$ cat config.mk
export PLATFORM = asap7
export DESIGN_NAME = instr_fetch_unit_flat
export DESIGN_NICKNAME = d
export VERILOG_FILES = /design/src/rtl/riscv_pkg.sv /design/src/rtl/instr_fetch_unit_if.sv /design/src/rtl/fetch_next_pc.sv /design/src/rtl/instr_fetch_unit.sv /design/src/flat_wrapper.sv
export SDC_FILE = /design/constraint.sdc
export NUM_CORES = 1
export LEC_CHECK = 0
export BUFFER_PORTS_ARGS = -buffer_cell BUFx2_ASAP7_75t_R
export CAP_MARGIN = 10
export CORE_MARGIN = 2.5
export CORE_UTILIZATION = 61
export CORNER = TC
export CTS_CLUSTER_DIAMETER = 5
export DETAILED_ROUTE_END_ITERATION = 12
export PLACE_DENSITY = 0.92
export SLEW_MARGIN = 25
export SYNTH_ARGS = -nofsm -noshare
export SYNTH_HDL_FRONTEND = slang
export SYNTH_HIERARCHICAL = 1
export SYNTH_MINIMUM_KEEP_SIZE = 0
export SYNTH_SLANG_ARGS = --single-unit
$ cat constraint.sdc
# times in ps, capacitances in fF
create_clock -name clk_i -period 1660 [get_ports clk_i]
set_input_delay 83 -clock clk_i [delete_from_list [all_inputs] [get_ports clk_i]]
set_output_delay 83 -clock clk_i [all_outputs]
set_load 2 [all_outputs]
$ cat src/rtl/riscv_pkg.sv
// Shared fetch-stage definitions: instruction constants, fault causes, FSM states.
package riscv_pkg;

  localparam logic [31:0] NOP_INSTR        = 32'h0000_0013;
  localparam logic [31:0] DEFAULT_RESET_PC = 32'h0000_0000;

  typedef enum logic [1:0] {
    FETCH_FAULT_NONE     = 2'b00,
    FETCH_FAULT_MISALIGN = 2'b01,
    FETCH_FAULT_RANGE    = 2'b10
  } fetch_fault_e;

  typedef enum logic {
    ST_RUN  = 1'b0,
    ST_HALT = 1'b1
  } fetch_state_e;

endpackage

$ cat src/rtl/instr_fetch_unit_if.sv
// Fetch-stage bus: redirect/stall/imem inputs and IF register / fault outputs.
interface instr_fetch_unit_if;
  logic        redirect_valid_i;
  logic [31:0] redirect_pc_i;
  logic        stall_i;
  logic [31:0] instr_i;
  logic        imem_error_i;
  logic [31:0] pc_o;
  logic        if_valid_o;
  logic [31:0] if_pc_o;
  logic [31:0] if_pc_plus4_o;
  logic [31:0] if_instr_o;
  logic        fault_o;
  logic [1:0]  fault_cause_o;
  logic [31:0] fault_pc_o;
  logic [31:0] fetch_count_o;

  // Fetch unit side
  modport master (
    input  redirect_valid_i, redirect_pc_i, stall_i, instr_i, imem_error_i,
    output pc_o, if_valid_o, if_pc_o, if_pc_plus4_o, if_instr_o,
           fault_o, fault_cause_o, fault_pc_o, fetch_count_o
  );

  // Memory / decode / branch-unit side
  modport slave (
    output redirect_valid_i, redirect_pc_i, stall_i, instr_i, imem_error_i,
    input  pc_o, if_valid_o, if_pc_o, if_pc_plus4_o, if_instr_o,
           fault_o, fault_cause_o, fault_pc_o, fetch_count_o
  );
endinterface

$ cat src/rtl/fetch_next_pc.sv
// Priority mux for the fetch stage: misaligned redirect > redirect > stall > range error > sequential.
module fetch_next_pc
  import riscv_pkg::*;
(
  input  logic [31:0]  pc_i,
  input  logic         redirect_valid_i,
  input  logic [31:0]  redirect_pc_i,
  input  logic         stall_i,
  input  logic         range_err_i,
  output logic [31:0]  next_pc_o,
  output logic         capture_o,
  output logic         hold_o,
  output fetch_fault_e fault_cause_o,
  output logic [31:0]  fault_addr_o
);

  // Select the single action taken this cycle; a redirect masks stall and range errors.
  always_comb begin
    next_pc_o     = pc_i;
    capture_o     = 1'b0;
    hold_o        = 1'b0;
    fault_cause_o = FETCH_FAULT_NONE;
    fault_addr_o  = pc_i;
    if (redirect_valid_i && (redirect_pc_i[1:0] != 2'b00)) begin
      fault_cause_o = FETCH_FAULT_MISALIGN;
      fault_addr_o  = redirect_pc_i;
    end else if (redirect_valid_i) begin
      next_pc_o = redirect_pc_i;
    end else if (stall_i) begin
      hold_o = 1'b1;
    end else if (range_err_i) begin
      fault_cause_o = FETCH_FAULT_RANGE;
    end else begin
      capture_o = 1'b1;
      next_pc_o = pc_i + 32'd4;
    end
  end

endmodule

$ cat src/rtl/instr_fetch_unit.sv
// Fetch stage: PC register, IF register, fetch counter and RUN/HALT fault FSM.
module instr_fetch_unit
  import riscv_pkg::*;
#(
  parameter logic [31:0] RESET_PC   = DEFAULT_RESET_PC,
  parameter int          IMEM_BYTES = 1024
) (
  input  logic               clk_i,
  input  logic               rst_i,
  instr_fetch_unit_if.master bus
);

  localparam logic [31:0] LAST_PC = 32'(IMEM_BYTES - 4);

  fetch_state_e state_q;
  logic [31:0]  pc_q;
  logic         if_valid_q;
  logic [31:0]  if_pc_q;
  logic [31:0]  if_pc_plus4_q;
  logic [31:0]  if_instr_q;
  logic         fault_q;
  logic [1:0]   fault_cause_q;
  logic [31:0]  fault_pc_q;
  logic [31:0]  fetch_count_q;

  logic         range_err;
  logic [31:0]  pc_d;
  logic         capture_d;
  logic         hold_d;
  fetch_fault_e fault_cause_d;
  logic [31:0]  fault_pc_d;

  // Out-of-range fetch: memory flags it, or the PC is past the last word.
  assign range_err = bus.imem_error_i || (pc_q > LAST_PC);

  fetch_next_pc u_next_pc (
    .pc_i             (pc_q),
    .redirect_valid_i (bus.redirect_valid_i),
    .redirect_pc_i    (bus.redirect_pc_i),
    .stall_i          (bus.stall_i),
    .range_err_i      (range_err),
    .next_pc_o        (pc_d),
    .capture_o        (capture_d),
    .hold_o           (hold_d),
    .fault_cause_o    (fault_cause_d),
    .fault_addr_o     (fault_pc_d)
  );

  // RUN/HALT FSM with PC, IF register, counter and sticky fault state.
  always_ff @(posedge clk_i or posedge rst_i) begin
    if (rst_i) begin
      state_q       <= ST_RUN;
      pc_q          <= RESET_PC;
      if_valid_q    <= 1'b0;
      if_pc_q       <= 32'h0000_0000;
      if_pc_plus4_q <= 32'h0000_0004;
      if_instr_q    <= NOP_INSTR;
      fault_q       <= 1'b0;
      fault_cause_q <= FETCH_FAULT_NONE;
      fault_pc_q    <= 32'h0000_0000;
      fetch_count_q <= 32'h0000_0000;
    end else begin
      case (state_q)
        ST_RUN: begin
          if (fault_cause_d != FETCH_FAULT_NONE) begin
            state_q       <= ST_HALT;
            fault_q       <= 1'b1;
            fault_cause_q <= fault_cause_d;
            fault_pc_q    <= fault_pc_d;
            if_valid_q    <= 1'b0;
          end else begin
            pc_q <= pc_d;
            if (capture_d) begin
              if_valid_q    <= 1'b1;
              if_pc_q       <= pc_q;
              if_pc_plus4_q <= pc_q + 32'd4;
              if_instr_q    <= bus.instr_i;
              fetch_count_q <= fetch_count_q + 32'd1;
            end else if (!hold_d) begin
              if_valid_q <= 1'b0;
            end
          end
        end
        ST_HALT: begin
          if_valid_q <= 1'b0;
        end
        default: begin
          state_q <= ST_HALT;
        end
      endcase
    end
  end

  assign bus.pc_o          = pc_q;
  assign bus.if_valid_o    = if_valid_q;
  assign bus.if_pc_o       = if_pc_q;
  assign bus.if_pc_plus4_o = if_pc_plus4_q;
  assign bus.if_instr_o    = if_instr_q;
  assign bus.fault_o       = fault_q;
  assign bus.fault_cause_o = fault_cause_q;
  assign bus.fault_pc_o    = fault_pc_q;
  assign bus.fetch_count_o = fetch_count_q;

endmodule

$ cat src/flat_wrapper.sv
// flat-port wrapper written by rule: the top's interface ports become plain ports
module instr_fetch_unit_flat import riscv_pkg::*;
#(
  parameter logic [31:0] RESET_PC   = DEFAULT_RESET_PC,
  parameter int          IMEM_BYTES = 1024
)
  (clk_i, rst_i, bus_redirect_valid_i, bus_redirect_pc_i, bus_stall_i, bus_instr_i, bus_imem_error_i, bus_pc_o, bus_if_valid_o, bus_if_pc_o, bus_if_pc_plus4_o, bus_if_instr_o, bus_fault_o, bus_fault_cause_o, bus_fault_pc_o, bus_fetch_count_o);
  instr_fetch_unit_if bus_i ();
  input  logic clk_i;
  input  logic rst_i;
  input wire logic [$bits(bus_i.redirect_valid_i)-1:0] bus_redirect_valid_i;
  input wire logic [$bits(bus_i.redirect_pc_i)-1:0] bus_redirect_pc_i;
  input wire logic [$bits(bus_i.stall_i)-1:0] bus_stall_i;
  input wire logic [$bits(bus_i.instr_i)-1:0] bus_instr_i;
  input wire logic [$bits(bus_i.imem_error_i)-1:0] bus_imem_error_i;
  output wire logic [$bits(bus_i.pc_o)-1:0] bus_pc_o;
  output wire logic [$bits(bus_i.if_valid_o)-1:0] bus_if_valid_o;
  output wire logic [$bits(bus_i.if_pc_o)-1:0] bus_if_pc_o;
  output wire logic [$bits(bus_i.if_pc_plus4_o)-1:0] bus_if_pc_plus4_o;
  output wire logic [$bits(bus_i.if_instr_o)-1:0] bus_if_instr_o;
  output wire logic [$bits(bus_i.fault_o)-1:0] bus_fault_o;
  output wire logic [$bits(bus_i.fault_cause_o)-1:0] bus_fault_cause_o;
  output wire logic [$bits(bus_i.fault_pc_o)-1:0] bus_fault_pc_o;
  output wire logic [$bits(bus_i.fetch_count_o)-1:0] bus_fetch_count_o;
  assign bus_i.redirect_valid_i = bus_redirect_valid_i;
  assign bus_i.redirect_pc_i = bus_redirect_pc_i;
  assign bus_i.stall_i = bus_stall_i;
  assign bus_i.instr_i = bus_instr_i;
  assign bus_i.imem_error_i = bus_imem_error_i;
  assign bus_pc_o = bus_i.pc_o;
  assign bus_if_valid_o = bus_i.if_valid_o;
  assign bus_if_pc_o = bus_i.if_pc_o;
  assign bus_if_pc_plus4_o = bus_i.if_pc_plus4_o;
  assign bus_if_instr_o = bus_i.if_instr_o;
  assign bus_fault_o = bus_i.fault_o;
  assign bus_fault_cause_o = bus_i.fault_cause_o;
  assign bus_fault_pc_o = bus_i.fault_pc_o;
  assign bus_fetch_count_o = bus_i.fetch_count_o;
  instr_fetch_unit #(.RESET_PC(RESET_PC), .IMEM_BYTES(IMEM_BYTES)) u_core (.clk_i(clk_i), .rst_i(rst_i), .bus(bus_i));
endmodule
# Word-level counts from Yosys, hierarchy flattened
# Cells that the tools add are included.
dict set report word_totals {
  elab_cells 47
  reg_bits 197
  in_bits 69
  output_inout_bits 196
}
dict set report classes {
  n_reduce_logical 7
  n_mux 21
  n_lt_le_gt_ge 1
  n_eq_ne 3
  add_sub_neg 2
  n_bitwise 3
}
# op n
set op_table {}
lappend op_table {{two-way mux 32 bit} 4}
lappend op_table {{adder 32 x 1 -> 32 bit (second input constant)} 1}
lappend op_table {{adder 32 x 3 -> 32 bit (second input constant)} 1}
lappend op_table {{> comparator 32 x 10 -> 1 bit (second input constant)} 1}
lappend op_table {{two-way mux 1 bit} 12}
lappend op_table {{two-way mux 2 bit} 4}
lappend op_table {{AND reduction 5 bit} 1}
lappend op_table {{inequality test 2 bit (second input constant)} 2}
lappend op_table {{inequality test 4 x 3 -> 1 bit (second input constant)} 1}
lappend op_table {{nonzero test 2 bit} 2}
lappend op_table {{inverter 1 bit} 3}
lappend op_table {{AND reduction 3 bit} 1}
lappend op_table {{one-hot mux 1 bit (2 select lines)} 1}
lappend op_table {{AND reduction 2 bit} 1}
lappend op_table {{logical AND 1 bit} 1}
lappend op_table {{logical OR 1 bit} 1}

# Longest topological paths before layout
# Gate-level depths: netlist of the first run.
dict set report logic_depth {
  ltp_word 9
  mapped_depth 15
  mapped_depth_nobuf 12
}

# Modules after synthesis
# Netlist of the first run, hierarchy kept.
# module cells_each seq_area_each_um2 area_each_um2 instances
set modules_own_cells {}
lappend modules_own_cells {instr_fetch_unit 936 73.921 136.177 1}
lappend modules_own_cells {fetch_next_pc 302 0.000 30.895 1}

# Worst setup path after synthesis of the first run
# No wires, ideal clock.
dict set report synth_timing {
  path_type {reg-to-reg}
  from {register u_core.pc_q[25] (netlist: u_core/bus.pc_o[25])}
  to {register u_core.fetch_count_q[15] (netlist: u_core/bus.fetch_count_o[15])}
  path_buffers 2
  required_time_ps 1633.2
  period_less_slack_ps 524.2
  path_slack_ps 1135.8
  path_stages_with_launch 15
  t_arrival_ps 497.4
  cell_sequence {DFFASRHQNx1 -> AND4x1 -> AND5x1 -> AND5x1 -> AND4x1 -> INVx1 -> OR3x1 -> INVx1 -> NAND2x2 -> OR5x1 -> BUFx3 -> OR5x1 -> BUFx3 -> OR5x1 -> XNOR2x1}
}
dict set report synth_via {
  word_cells_on_any_way 13
  cone_classes {order compare (1); mux (8); bitwise (1); reduce/logical (3)}
}
# item line_no
set synth_lines {}
lappend synth_lines {{start, declared} instr_fetch_unit.sv:16} ;# logic [31:0] pc_q;
lappend synth_lines {{start signal, assigned} instr_fetch_unit.sv:72} ;# pc_q <= pc_d;
lappend synth_lines {{> comparator 32 x 10 -> 1 bit} instr_fetch_unit.sv:34} ;# assign range_err = bus.imem_error_i || (pc_q > LAST_PC);
lappend synth_lines {{logical OR 1 bit} instr_fetch_unit.sv:34}
lappend synth_lines {{net u_core.range_err} instr_fetch_unit.sv:26} ;# logic range_err;
lappend synth_lines {{two-way mux 1 bit} fetch_next_pc.sv:31} ;# end else if (range_err_i) begin
lappend synth_lines {{two-way mux 1 bit} fetch_next_pc.sv:29} ;# end else if (stall_i) begin
lappend synth_lines {{two-way mux 1 bit} fetch_next_pc.sv:27} ;# end else if (redirect_valid_i) begin
lappend synth_lines {{two-way mux 1 bit} fetch_next_pc.sv:24} ;# if (redirect_valid_i && (redirect_pc_i[1:0] != 2'b00)) begin
lappend synth_lines {{net u_core.capture_d} instr_fetch_unit.sv:28} ;# logic capture_d;
lappend synth_lines {{AND reduction 3 bit (no source line)} --}
lappend synth_lines {{end signal, assigned} instr_fetch_unit.sv:78} ;# fetch_count_q <= fetch_count_q + 32'd1;
lappend synth_lines {{end, declared} instr_fetch_unit.sv:24} ;# logic [31:0] fetch_count_q;
# The timed path passes the listed nets, and every way through them passes these cells.
# A chain may end at the register's enable or synchronous reset.

# Final worst setup path of the first run
dict set report layout_timing {
  from {input port bus_redirect_valid_i}
  to {register u_core.fetch_count_q[15] (netlist: u_core/bus.fetch_count_o[15])}
}
dict set report layout_via {
  elab_chain_len 5
  word_cells_on_any_way 8
  cone_classes {mux (4); bitwise (1); reduce/logical (3)}
}
# item line_no
set layout_lines {}
lappend layout_lines {{start, declared} flat_wrapper.sv:11} ;# input wire logic [$bits(bus_i.redirect_valid_i)-1:0] bus_redirect_valid_i;
lappend layout_lines {{two-way mux 2 bit / logical AND 1 bit (equally long branches)} {fetch_next_pc.sv:27, fetch_next_pc.sv:24}}
lappend layout_lines {{two-way mux 2 bit (*)} fetch_next_pc.sv:24}
lappend layout_lines {{net u_core.fault_cause_d[0]} instr_fetch_unit.sv:30} ;# fetch_fault_e fault_cause_d;
lappend layout_lines {{nonzero test 2 bit (*)} instr_fetch_unit.sv:65} ;# if (fault_cause_d != FETCH_FAULT_NONE) begin
lappend layout_lines {{inverter 1 bit (no source line) (*)} --}
lappend layout_lines {{AND reduction 3 bit (no source line) (*)} --}
# The timed path passes the listed nets; every way through them passes the cells marked *.

==> run_results.csv, run 1 <==
group,metric,value,unit
detailed_routing,via_per_inst,7.764,
die,fp.dieArea,464.4,um2
power,leakagePower,176.8,nW
sta,tightest_slew,192.6,ps
place,place_worst_setup_slack,930.6,ps
min_path,hold_path_class,"in2async",
layout,fin_area,200.6,um2
die,die_x,21.55,um
cts,clk_pin_slew,20,ps
cts,postCtsSetupRepairBufs,0,
sta,hold_viol_final,0,
global_routing,grt_start_max_net_pins,99,
worst_setup_path,ff2ff_setup_slack,1037,ps
yosys,synth_area,167.1,um2
cts,clock-root-buffer,"BUFx4",
yosys,yosysWarnings,34,
die,start_util,62.62,%
place,place_inst,1742,
run_status,status,"finished clean",
detailed_routing,drtAntennaViolNets,0,
job,drv_cap,0,
worst_setup_path,r2r-start,"u_core/bus.pc_o[6]",
detailed_routing,wl_per_cell,2.592,um
worst_setup_path,r2r_cells,11,
detailed_routing,detail_route.wirelength,4.608,mm
yosys,synth.avg_cell_area,0.1350,um2
worst_setup_path,crit_type,"in2reg",
power,power,0.2108,mW
sta,period_needed,629.1,ps
sta,drv_slew,0,
layout,stdcell_count,1778,
layout,multiInputGateArea,76.46,um2
yosys,yosysTopAreaCell,"DFFASRHQNx1",
cts,hold_buffers,0,
power,powerDensity,1051,nW/um2
yosys,yosys.cell_types.count,43,
yosys,synthCells,1238,
cts,htreeDepth,4,
die,num_io_pins,265,
worst_setup_path,timing.rr.end,"u_core/bus.fetch_count_o[31]",
layout,areaGrowthSynthToFinish,20.05,%
die,fp-row-count,60,
worst_setup_path,crit_required,1722,ps
sta,hold_ws,8.867,ps
worst_setup_path,crit_end,"u_core/bus.fetch_count_o[15]",
detailed_routing,drc,0,
place,portBuffers,264,
detailed_routing,drt-pass1-iter-count,4,
global_routing,grt_pass1_wl,6.783,mm
die,core_area,266.8,um2
sta,fin_ws,1031,ps
yosys,yosysTopAreaCellShare,44.24,%
place,placed_cell_area,192.8,um2
worst_setup_path,cp-startpoint,"bus_redirect_valid_i",
yosys,ys_seq_elements,195,
cts,cts_buffers,17,
worst_setup_path,startpoint_type,"primary input",
layout,antennaDiodeCount,0,
sta,fin_tns_setup,0,ps
power,ir_drop,1.278,mV
cts,clock_sinks,195,
place,hpwlAfterDp,3.434,mm
sta,setup_viol,0,
sta,clock.fmax,1590,MHz
layout,drive_gt1_share,37.52,%
layout,final_core_util,75.17,%
worst_setup_path,crit_arrival,691,ps
worst_setup_path,endpoint_kind,"flop",
place,place_congestion,0.5993,
layout,fill_cells,1219,
detailed_routing,drt-initial-drc-count,448,
global_routing,globalRouteOverflowTotal,0,
cts,ctsResizeCount,0,
die,dieHeight,21.55,um
sta,grt_setup_unrepaired,"false",
yosys,async_flop_share,100.0,%
sta,slew-limit-headroom,39.80,%
sta,clock_skew,7.122,ps
sta,finalCritPeriodShare,37.90,%
global_routing,grt_pass1_vias,11979,
yosys,ys_seq_area_share,44.24,%
cts,insertion_delay,89,ps
cts,cts.path.max_buffers,2,
layout,final_net_count,1714,
worst_setup_path,critical_path.max_fanout,52,
global_routing,grt_util_all_layers,11.40,%
detailed_routing,vias,13804,
yosys,synth_ff_type,"DFFASRHQNx1",
layout,seqCellArea,73.92,um2
cts,cts_tree,"built",
yosys,synthTopCellsByArea,"DFFASRHQNx1 (44%), OA21x2 (8.5%), AO21x1 (7.2%)",
critical path: stages:
cell and delay (ps):
BUFx2 59, OAI21x1 21, BUFx3 59, INVx2 97
OR2x2 105, OR5x1 87, OR5x1 79, OR5x1 59
XNOR2x1 16
power by group:
part / leakage (nW) / switching (mW) / internal (mW)
registers: 28.0 / 0 / 0.0766
logic: 141 / 0.0146 / 0.00760
clock network: 7.63 / 0.0595 / 0.0523
total: 177 / 0.0741 / 0.137
cells by family after synthesis:
group / after synthesis / share of synthesized area (%)
other: 1 / 0.02618
flip-flops: 195 / 44.24
AO/OA/AOI/OAI: 344 / 21.32
AND/OR/NAND/NOR: 343 / 19.69
buffers and inverters: 306 / 9.966
XOR/XNOR: 49 / 4.756
Yosys cell counts (15+ instances only):
| library cell | number |
|---|---|
| XNOR2x2 | 38 |
| INVx1 | 218 |
| AND4x1 | 25 |
| OR3x1 | 103 |
| OA21x2 | 139 |
| AO21x1 | 137 |
| AND2x2 | 68 |
| AND3x1 | 27 |
| OAI21x1 | 15 |
| OR4x1 | 30 |
| BUFx2 | 72 |
| NAND2x1 | 17 |
| DFFASRHQNx1 | 195 |
| OR5x1 | 15 |
| NOR2x1 | 16 |
final cells by class:
type                            instances  share of cell area (%)
Multi-Input combinational cell        736                   38.12
Sequential cell                       195                   36.85
Timing Repair Buffer                  282                   10.99
Inverter                              218                   4.783
Tie cell                              195                   4.252
Clock buffer                           19                   1.854
Tap cell                              120                   1.745
Clock inverter                         13                   1.403
worst min-delay path by stage:
| stage | slack (ps) | cells past startpoint | to | start |
|---|---|---|---|---|
| after floorplan | 55 | 1 | u_core/bus.if_pc_plus4_o[17] | u_core/bus.if_pc_plus4_o[17] |
| after global placement | 57 | 1 | u_core/bus.if_pc_plus4_o[17] | u_core/bus.if_pc_plus4_o[17] |
| after detailed placement | 59 | 1 | u_core/bus.if_pc_plus4_o[17] | u_core/bus.if_pc_plus4_o[17] |
| after CTS | 35 | 3 | u_core/bus.if_instr_o[10] | bus_instr_i[10] |
| after global routing | 5 | 2 | u_core/bus.fetch_count_o[13] | rst_i |
| final | 9 | 2 | u_core/bus.fetch_count_o[14] | rst_i |
registers in the layout, indices dropped and copies added, names as in the netlist:
register	count
u_core/state_q	1
u_core/bus.if_pc_plus4_o	30
u_core/bus.if_valid_o	1
u_core/bus.fault_o	1
u_core/bus.fetch_count_o	32
u_core/bus.fault_cause_o	2
u_core/bus.pc_o	32
u_core/bus.if_pc_o	32
u_core/bus.if_instr_o	32
u_core/bus.fault_pc_o	32
placed cells by master (no fill, tap or decap), drive strengths merged, types with 31 or more instances in the layout:
| cell type | n |
|---|---|
| INV | 225 |
| OA21 | 139 |
| OR4 | 31 |
| AND2 | 68 |
| XNOR2 | 44 |
| DFFASRHQN | 195 |
| OR3 | 109 |
| AO21 | 137 |
| TIEHI | 195 |
| BUF | 301 |
routing by layer:
layer,global-route usage [%],up-vias,routed length [um]
M5,2.780,0,191
M7,0,-,0
M4,5.484,165,854
M3,22.42,1519,2158
M1,-,4794,-
M2,25.29,7326,1404
M6,0,0,0
(Power assumes the default switching activity.)
==> run 2, diff against run 1 <==
- ABC_AREA: not set -> 1
- CORE_UTILIZATION: 61 -> 57
- PLACE_DENSITY: 0.92 -> 0.87
- clock period: 1660 -> 610 ps (I/O delays scaled with it)
==> run_results.csv, run 2 <==
group,metric,value,unit
run_status,status,"finished clean",
worst_setup_path,crit_path_max_incr_delay,82,ps
layout,multiInputGateArea,87.99,um2
detailed_routing,drt-pass1-iter-count,4,
global_routing,grt_start_max_net_pins,108,
yosys,ys_seq_area_share,41.41,%
power,power,0.6612,mW
yosys,synth.avg_cell_area,0.1268,um2
min_path,holdPathStages,5,
detailed_routing,detail_route.wirelength,4.754,mm
worst_setup_path,endpoint_kind,"flop",
worst_setup_path,cp_cell_sequence,"NOR2x1 > NAND2x1 > NOR2x2 > OAI21x1 > NAND3x1 > NOR2x2 > AND2x2 > INVx1 > NOR2x2 > BUFx6f > NOR2x1 > AO21x1 > BUFx2",
sta,hold_ws,4.916,ps
yosys,ys_seq_elements,195,
global_routing,grt_pass1_vias,12924,
die,core_area,305.1,um2
sta,hold_viol_final,0,
worst_setup_path,crit_slowest_cell,"DFFASRHQNx1",
worst_setup_path,timing.rr.end,"u_core/bus.if_instr_o[23]",
layout,antennaDiodeCount,0,
yosys,synth_ff_type,"DFFASRHQNx1",
layout,seqCellArea,73.92,um2
cts,insertion_delay,87,ps
worst_setup_path,crit_arrival,581,ps
yosys,yosysMostFrequentCell,"INVx1",
sta,clock.fmax,1946,MHz
yosys,yosysTopAreaCellShare,41.41,%
layout,drive_gt1_share,29.50,%
detailed_routing,drc,0,
sta,fin_tns_setup,0,ps
die,start_util,58.51,%
cts,htreeDepth,4,
sta,period_needed,513.9,ps
global_routing,globalRouteOverflowTotal,0,
worst_setup_path,ff2ff_setup_slack,96,ps
power,leakagePower,183.7,nW
cts,clock-root-buffer,"BUFx4",
layout,layout_commonest_cell,"BUFx2",
worst_setup_path,crit_required,677,ps
yosys,synth_area,178.5,um2
layout,areaGrowthSynthToFinish,25.11,%
detailed_routing,wl_per_cell,2.241,um
die,die_x,22.70,um
worst_setup_path,cp_common_cell,"NOR2x2",
sta,slew-limit-headroom,45.39,%
sta,tightest_slew,174.7,ps
die,dieHeight,22.70,um
layout,final_net_count,2051,
cts,cts.path.max_buffers,2,
global_routing,grt_pass1_wl,7.155,mm
die,num_io_pins,265,
sta,drv_slew,0,
detailed_routing,drt-initial-drc-count,288,
worst_setup_path,cp-startpoint,"u_core/bus.pc_o[5]",
detailed_routing,drtAntennaViolNets,0,
place,place_worst_setup_slack,109.5,ps
die,fp-row-count,64,
worst_setup_path,crit_type,"reg2reg",
place,portBuffers,264,
cts,clk_pin_slew,18,ps
sta,fin_ws,96.09,ps
yosys,async_flop_share,100.0,%
yosys,synthCells,1408,
sta,finalCritPeriodShare,84.25,%
layout,fill_cells,1452,
worst_setup_path,critical_path.max_fanout,53,
min_path,hold_path_class,"in2reg",
cts,cts_buffers,17,
cts,cts_tree,"built",
die,fp.dieArea,515.2,um2
worst_setup_path,r2r_cells,13,
yosys,yosysWarnings,34,
cts,postCtsSetupRepairBufs,0,
power,powerDensity,2960,nW/um2
min_path,hold_path_end,"u_core/bus.fault_pc_o[31]",
yosys,yosys.cell_types.count,34,
yosys,yosysTopAreaCell,"DFFASRHQNx1",
min_path,holdCritStartpoint,"bus_redirect_pc_i[31]",
place,hpwlAfterDp,3.560,mm
cts,clock_sinks,195,
global_routing,grt_util_all_layers,10.82,%
job,drv_cap,0,
place,place_congestion,0.5772,
detailed_routing,vias,14412,
detailed_routing,via_per_inst,6.795,
yosys,synthTopCellsByArea,"DFFASRHQNx1 (41%), NOR2x1 (12%), AO21x1 (9.2%)",
sta,grt_setup_unrepaired,"false",
power,ir_drop,1.638,mV
worst_setup_path,startpoint_type,"flop",
yosys,yosys-top-cells-count,"INVx1 (263), NOR2x1 (242), DFFASRHQNx1 (195), AO21x1 (188), NAND2x1 (108)",
sta,clock_skew,5.996,ps
layout,layout_common_cells,"BUFx2 (408), INVx1 (262), NOR2x1 (242), DFFASRHQNx1 (195), TIEHIx1 (195)",
sta,setup_viol,0,
worst_setup_path,r2r-start,"u_core/bus.pc_o[5]",
run 2: changes by cell type in the layout (fill, tap and decap cells not counted), sizes merged, moves of 43 or more:
cell,previous run,this run
OR3,109,20
INV,225,274
OA21,139,9
AO21,137,189
NAND2,18,119
XNOR2,44,1
BUF,301,447
NOR2,16,253
run 2: power by group:
part | internal, mW | switching [mW]
clock | 0.166 | 0.134
sequential | 0.268 | 0.00484
combinational | 0.0372 | 0.0502
total | 0.472 | 0.189
run 2: logic make-up after synthesis:
group                  synth area share, %
XOR/XNOR                             3.332
AND/OR/NAND/NOR                      30.87
flip-flops                           41.41
buffers and inverters                9.278
AO/OA/AOI/OAI                        15.08
other                              0.02450
run 2: layout make-up:
type / count / area share (%)
clock buffer: 25 / 2.167
inverter: 269 / 5.346
clock inverter: 5 / 0.1893
tie: 195 / 3.819
tap: 128 / 1.671
multi-input combinational: 882 / 39.40
timing repair buffer: 422 / 14.32
sequential: 195 / 33.10
run 2: worst max path at each step:
stage | slack [ps] | endpoint
final | 96 | u_core/bus.if_instr_o[23]
after global routing | 78 | u_core/bus.fetch_count_o[22]
after CTS | 106 | u_core/bus.fetch_count_o[22]
after detailed placement | 109 | u_core/bus.fetch_count_o[22]
after global placement | 132 | u_core/bus.fetch_count_o[26]
after floorplan | 184 | u_core/bus.fetch_count_o[11]
run 2: metrics by stage:
step / cells / utilization, % / area, um2
4_1_cts: 2109 / 72.67 / 221.7
3_5_place_dp: 1946 / 67.77 / 206.8
3_3_place_gp: 1946 / 67.77 / 206.8
6_report: 2121 / 73.20 / 223.4
5_1_grt: 2121 / 73.20 / 223.4
2_1_floorplan: 1602 / - / 187.0
run 2: timing repair:
item | 4_1_cts | 5_1_grt
hold endpoints to repair | 144 | 42
hold buffers | 133 | 10
resized for setup | 0 | 0
run 2: layer usage:
layer,global-route usage (%),up-vias,wire length (um)
M7,0,-,0
M6,0,0,0
M5,1.599,0,109
M4,5.244,132,704
M3,22.12,1222,2311
M2,23.74,7744,1628
M1,-,5314,-
run 2: critical path, delay by kind of cell (launching register included):
| family | cells | cell delay (ps) |
|---|---|---|
| and+or+nand+nor | 8 | 243 |
| buffers and inverters | 3 | 96 |
| DFF | 1 | 82 |
| AOI/OAI and AO/OA | 2 | 42 |
==> run 3, diff against run 2 <==
- ABC_AREA: 1 -> 0
- CORE_UTILIZATION: 57 -> 51
- PLACE_DENSITY: 0.87 -> 0.83
- clock period: 610 -> 448 ps (I/O delays scaled with it)
==> run_results.csv, run 3 (synthesis gave the netlist of run 1 again) <==
group,metric,value,unit
die,num_io_pins,265,
cts,cts_buffers,17,
worst_setup_path,worst-path-buf-inv,2,
power,leakagePower,201.0,nW
global_routing,use_m4,5.307,%
sta,finalCritPeriodShare,112.0,%
worst_setup_path,crit_path_max_incr_delay,73,ps
worst_setup_path,startpoint_type,"flop",
die,fp-row-count,66,
worst_setup_path,ff2ff_setup_slack,-54,ps
die,start_util,51.98,%
layout,drive_gt1_share,44.32,%
place,hpwlAfterDp,3.647,mm
die,fp.dieArea,533.6,um2
global_routing,grt_pass1_vias,12628,
power,powerDensity,3733,nW/um2
cts,insertion_delay,91,ps
layout,layout_commonest_cell,"BUFx2",
detailed_routing,drt-initial-drc-count,441,
global_routing,grt_util_all_layers,10.85,%
sta,hold_ws,8.165,ps
layout,multiInputGateArea,76.88,um2
detailed_routing,drt-pass1-iter-count,4,
worst_setup_path,cp_top_family,"simple AND/OR/NAND/NOR gates",
global_routing,grt_start_max_net_pins,102,
sta,setup_viol,36,
power,ir_drop,2.427,mV
cts,clock-root-buffer,"BUFx4",
place,place_congestion,0.5929,
place,portBuffers,264,
global_routing,grt_use_m3,20.94,%
global_routing,grt_pass1_wl,7.355,mm
detailed_routing,detail_route.wirelength,5.047,mm
layout,seqCellArea,73.92,um2
die,dieHeight,23.10,um
power,power,0.8113,mW
worst_setup_path,crit_type,"reg2reg",
sta,grt_setup_unrepaired,"true",
worst_setup_path,cp_common_cell,"OR5x1",
worst_setup_path,crit_arrival,571,ps
run_status,status,"complete, but fails checks",
worst_setup_path,critical_path.max_fanout,7,
worst_setup_path,cp_cell_sequence,"AND4x1 > AND5x1 > AND5x1 > AND4x1 > INVx2 > OR3x1 > INVx2 > NAND2x2 > OR5x1 > OR5x1 > OR5x1 > XNOR2x1",
run_status,violations,"setup timing",
sta,clock_skew,7.792,ps
die,core_area,321.4,um2
sta,fin_ws,-53.68,ps
sta,drv_slew,0,
sta,slew-limit-headroom,43.29,%
sta,fin_tns_setup,-1140,ps
worst_setup_path,endpoint_kind,"flop",
cts,cts.path.max_buffers,2,
layout,antennaDiodeCount,0,
detailed_routing,vias,14658,
place,place_worst_setup_slack,-56.73,ps
detailed_routing,via_per_inst,7.403,
detailed_routing,wl_per_cell,2.549,um
job,drv_cap,0,
detailed_routing,drtAntennaViolNets,0,
cts,cts_tree,"built",
place,place_inst,1814,
global_routing,busiest_layer,"M2",
sta,hold_viol_final,0,
worst_setup_path,crit_required,517,ps
layout,final_net_count,1904,
sta,clock.fmax,1993,MHz
layout,layout_common_cells,"BUFx2 (378), INVx1 (214), DFFASRHQNx1 (195), TIEHIx1 (195), OA21x2 (139)",
global_routing,use_m2,24.51,%
layout,fill_cells,1520,
layout,stdcell_count,1980,
global_routing,globalRouteOverflowTotal,0,
layout,areaGrowthSynthToFinish,30.09,%
sta,period_needed,501.7,ps
sta,tightest_slew,181.5,ps
min_path,hold_path_class,"in2reg",
cts,clk_pin_slew,20,ps
cts,clock_sinks,195,
die,die_x,23.10,um
detailed_routing,drc,0,
cts,htreeDepth,4,
worst_setup_path,crit_slowest_cell,"OR5x1",
==> run 3: cell count changes in the layout (fill, tap and decap cells not counted), moves of 37 or more <==
cell	before	now
NAND2x1	108	15
BUFx3	8	75
AO21x1	188	137
XNOR2x2	1	38
NOR2x1	242	14
INVx1	262	214
OA21x2	9	139
OR3x1	20	103
==> run 3: per-layer routing <==
metal | wire length (um) | share of wire (%)
M3 | 2364 | 47
M5 | 155 | 3.1
M4 | 856 | 17
M6 | 0 | 0
M7 | 0 | 0
M2 | 1671 | 33
==> run 3: final cells by class <==
type	instances	share of cell area, %
Clock buffer	17	1.550
Clock inverter	15	1.610
Inverter	218	4.434
Multi-Input combinational cell	736	35.37
Sequential cell	195	34.01
Tap cell	132	1.771
Tie cell	195	3.924
Timing Repair Buffer	472	17.33
==> run 3: timing repair <==
item / 4_1_cts / 5_1_grt
pin swaps: 19 / 12
hold buffers: 111 / 3
endpoints found under the setup margin: 72 / 86
setup buffers: 7 / 9
resized for setup: 6 / 18
hold endpoints to repair: 173 / 11
cloned: 0 / 2
==> run 3: stage by stage <==
stage | cell area, um2 | utilization, %
2_1_floorplan | 175.7 | -
3_3_place_gp | 198.6 | 61.80
3_5_place_dp | 198.6 | 61.80
4_1_cts | 214.4 | 66.71
5_1_grt | 217.3 | 67.62
6_report | 217.3 | 67.62
==> run 3: power by group <==
| group | internal, mW | leakage, nW | switching, mW | total [mW] |
|---|---|---|---|---|
| clock network | 0.186 | 7.84 | 0.235 | 0.421 |
| logic | 0.0452 | 165 | 0.0611 | 0.106 |
| registers | 0.284 | 28.0 | 0 | 0.284 |
| total | 0.515 | 201 | 0.296 | 0.811 |
==> run 3: path summary, 6_finish.rpt <==
check | startpoint | end | cells past startpoint
min in group asynchronous | rst_i | u_core/bus.if_instr_o[8] | 7
setup reg to reg | u_core/bus.pc_o[25] | u_core/bus.fetch_count_o[15] | 12
hold reg to reg | u_core/bus.if_pc_plus4_o[17] | u_core/bus.if_pc_plus4_o[17] | 1
setup / recovery | u_core/bus.pc_o[25] | u_core/bus.fetch_count_o[15] | 12
hold / removal | bus_instr_i[28] | u_core/bus.if_instr_o[28] | 5
max in group asynchronous | rst_i | u_core/bus.fault_pc_o[27] | 10
==> run 3: worst min-delay path: cells and delay by family <==
kind	cells	cell delay, ps
buffers and inverters	3	49
and+or+nand+nor	1	25
AOI/OAI and AO/OA	1	17
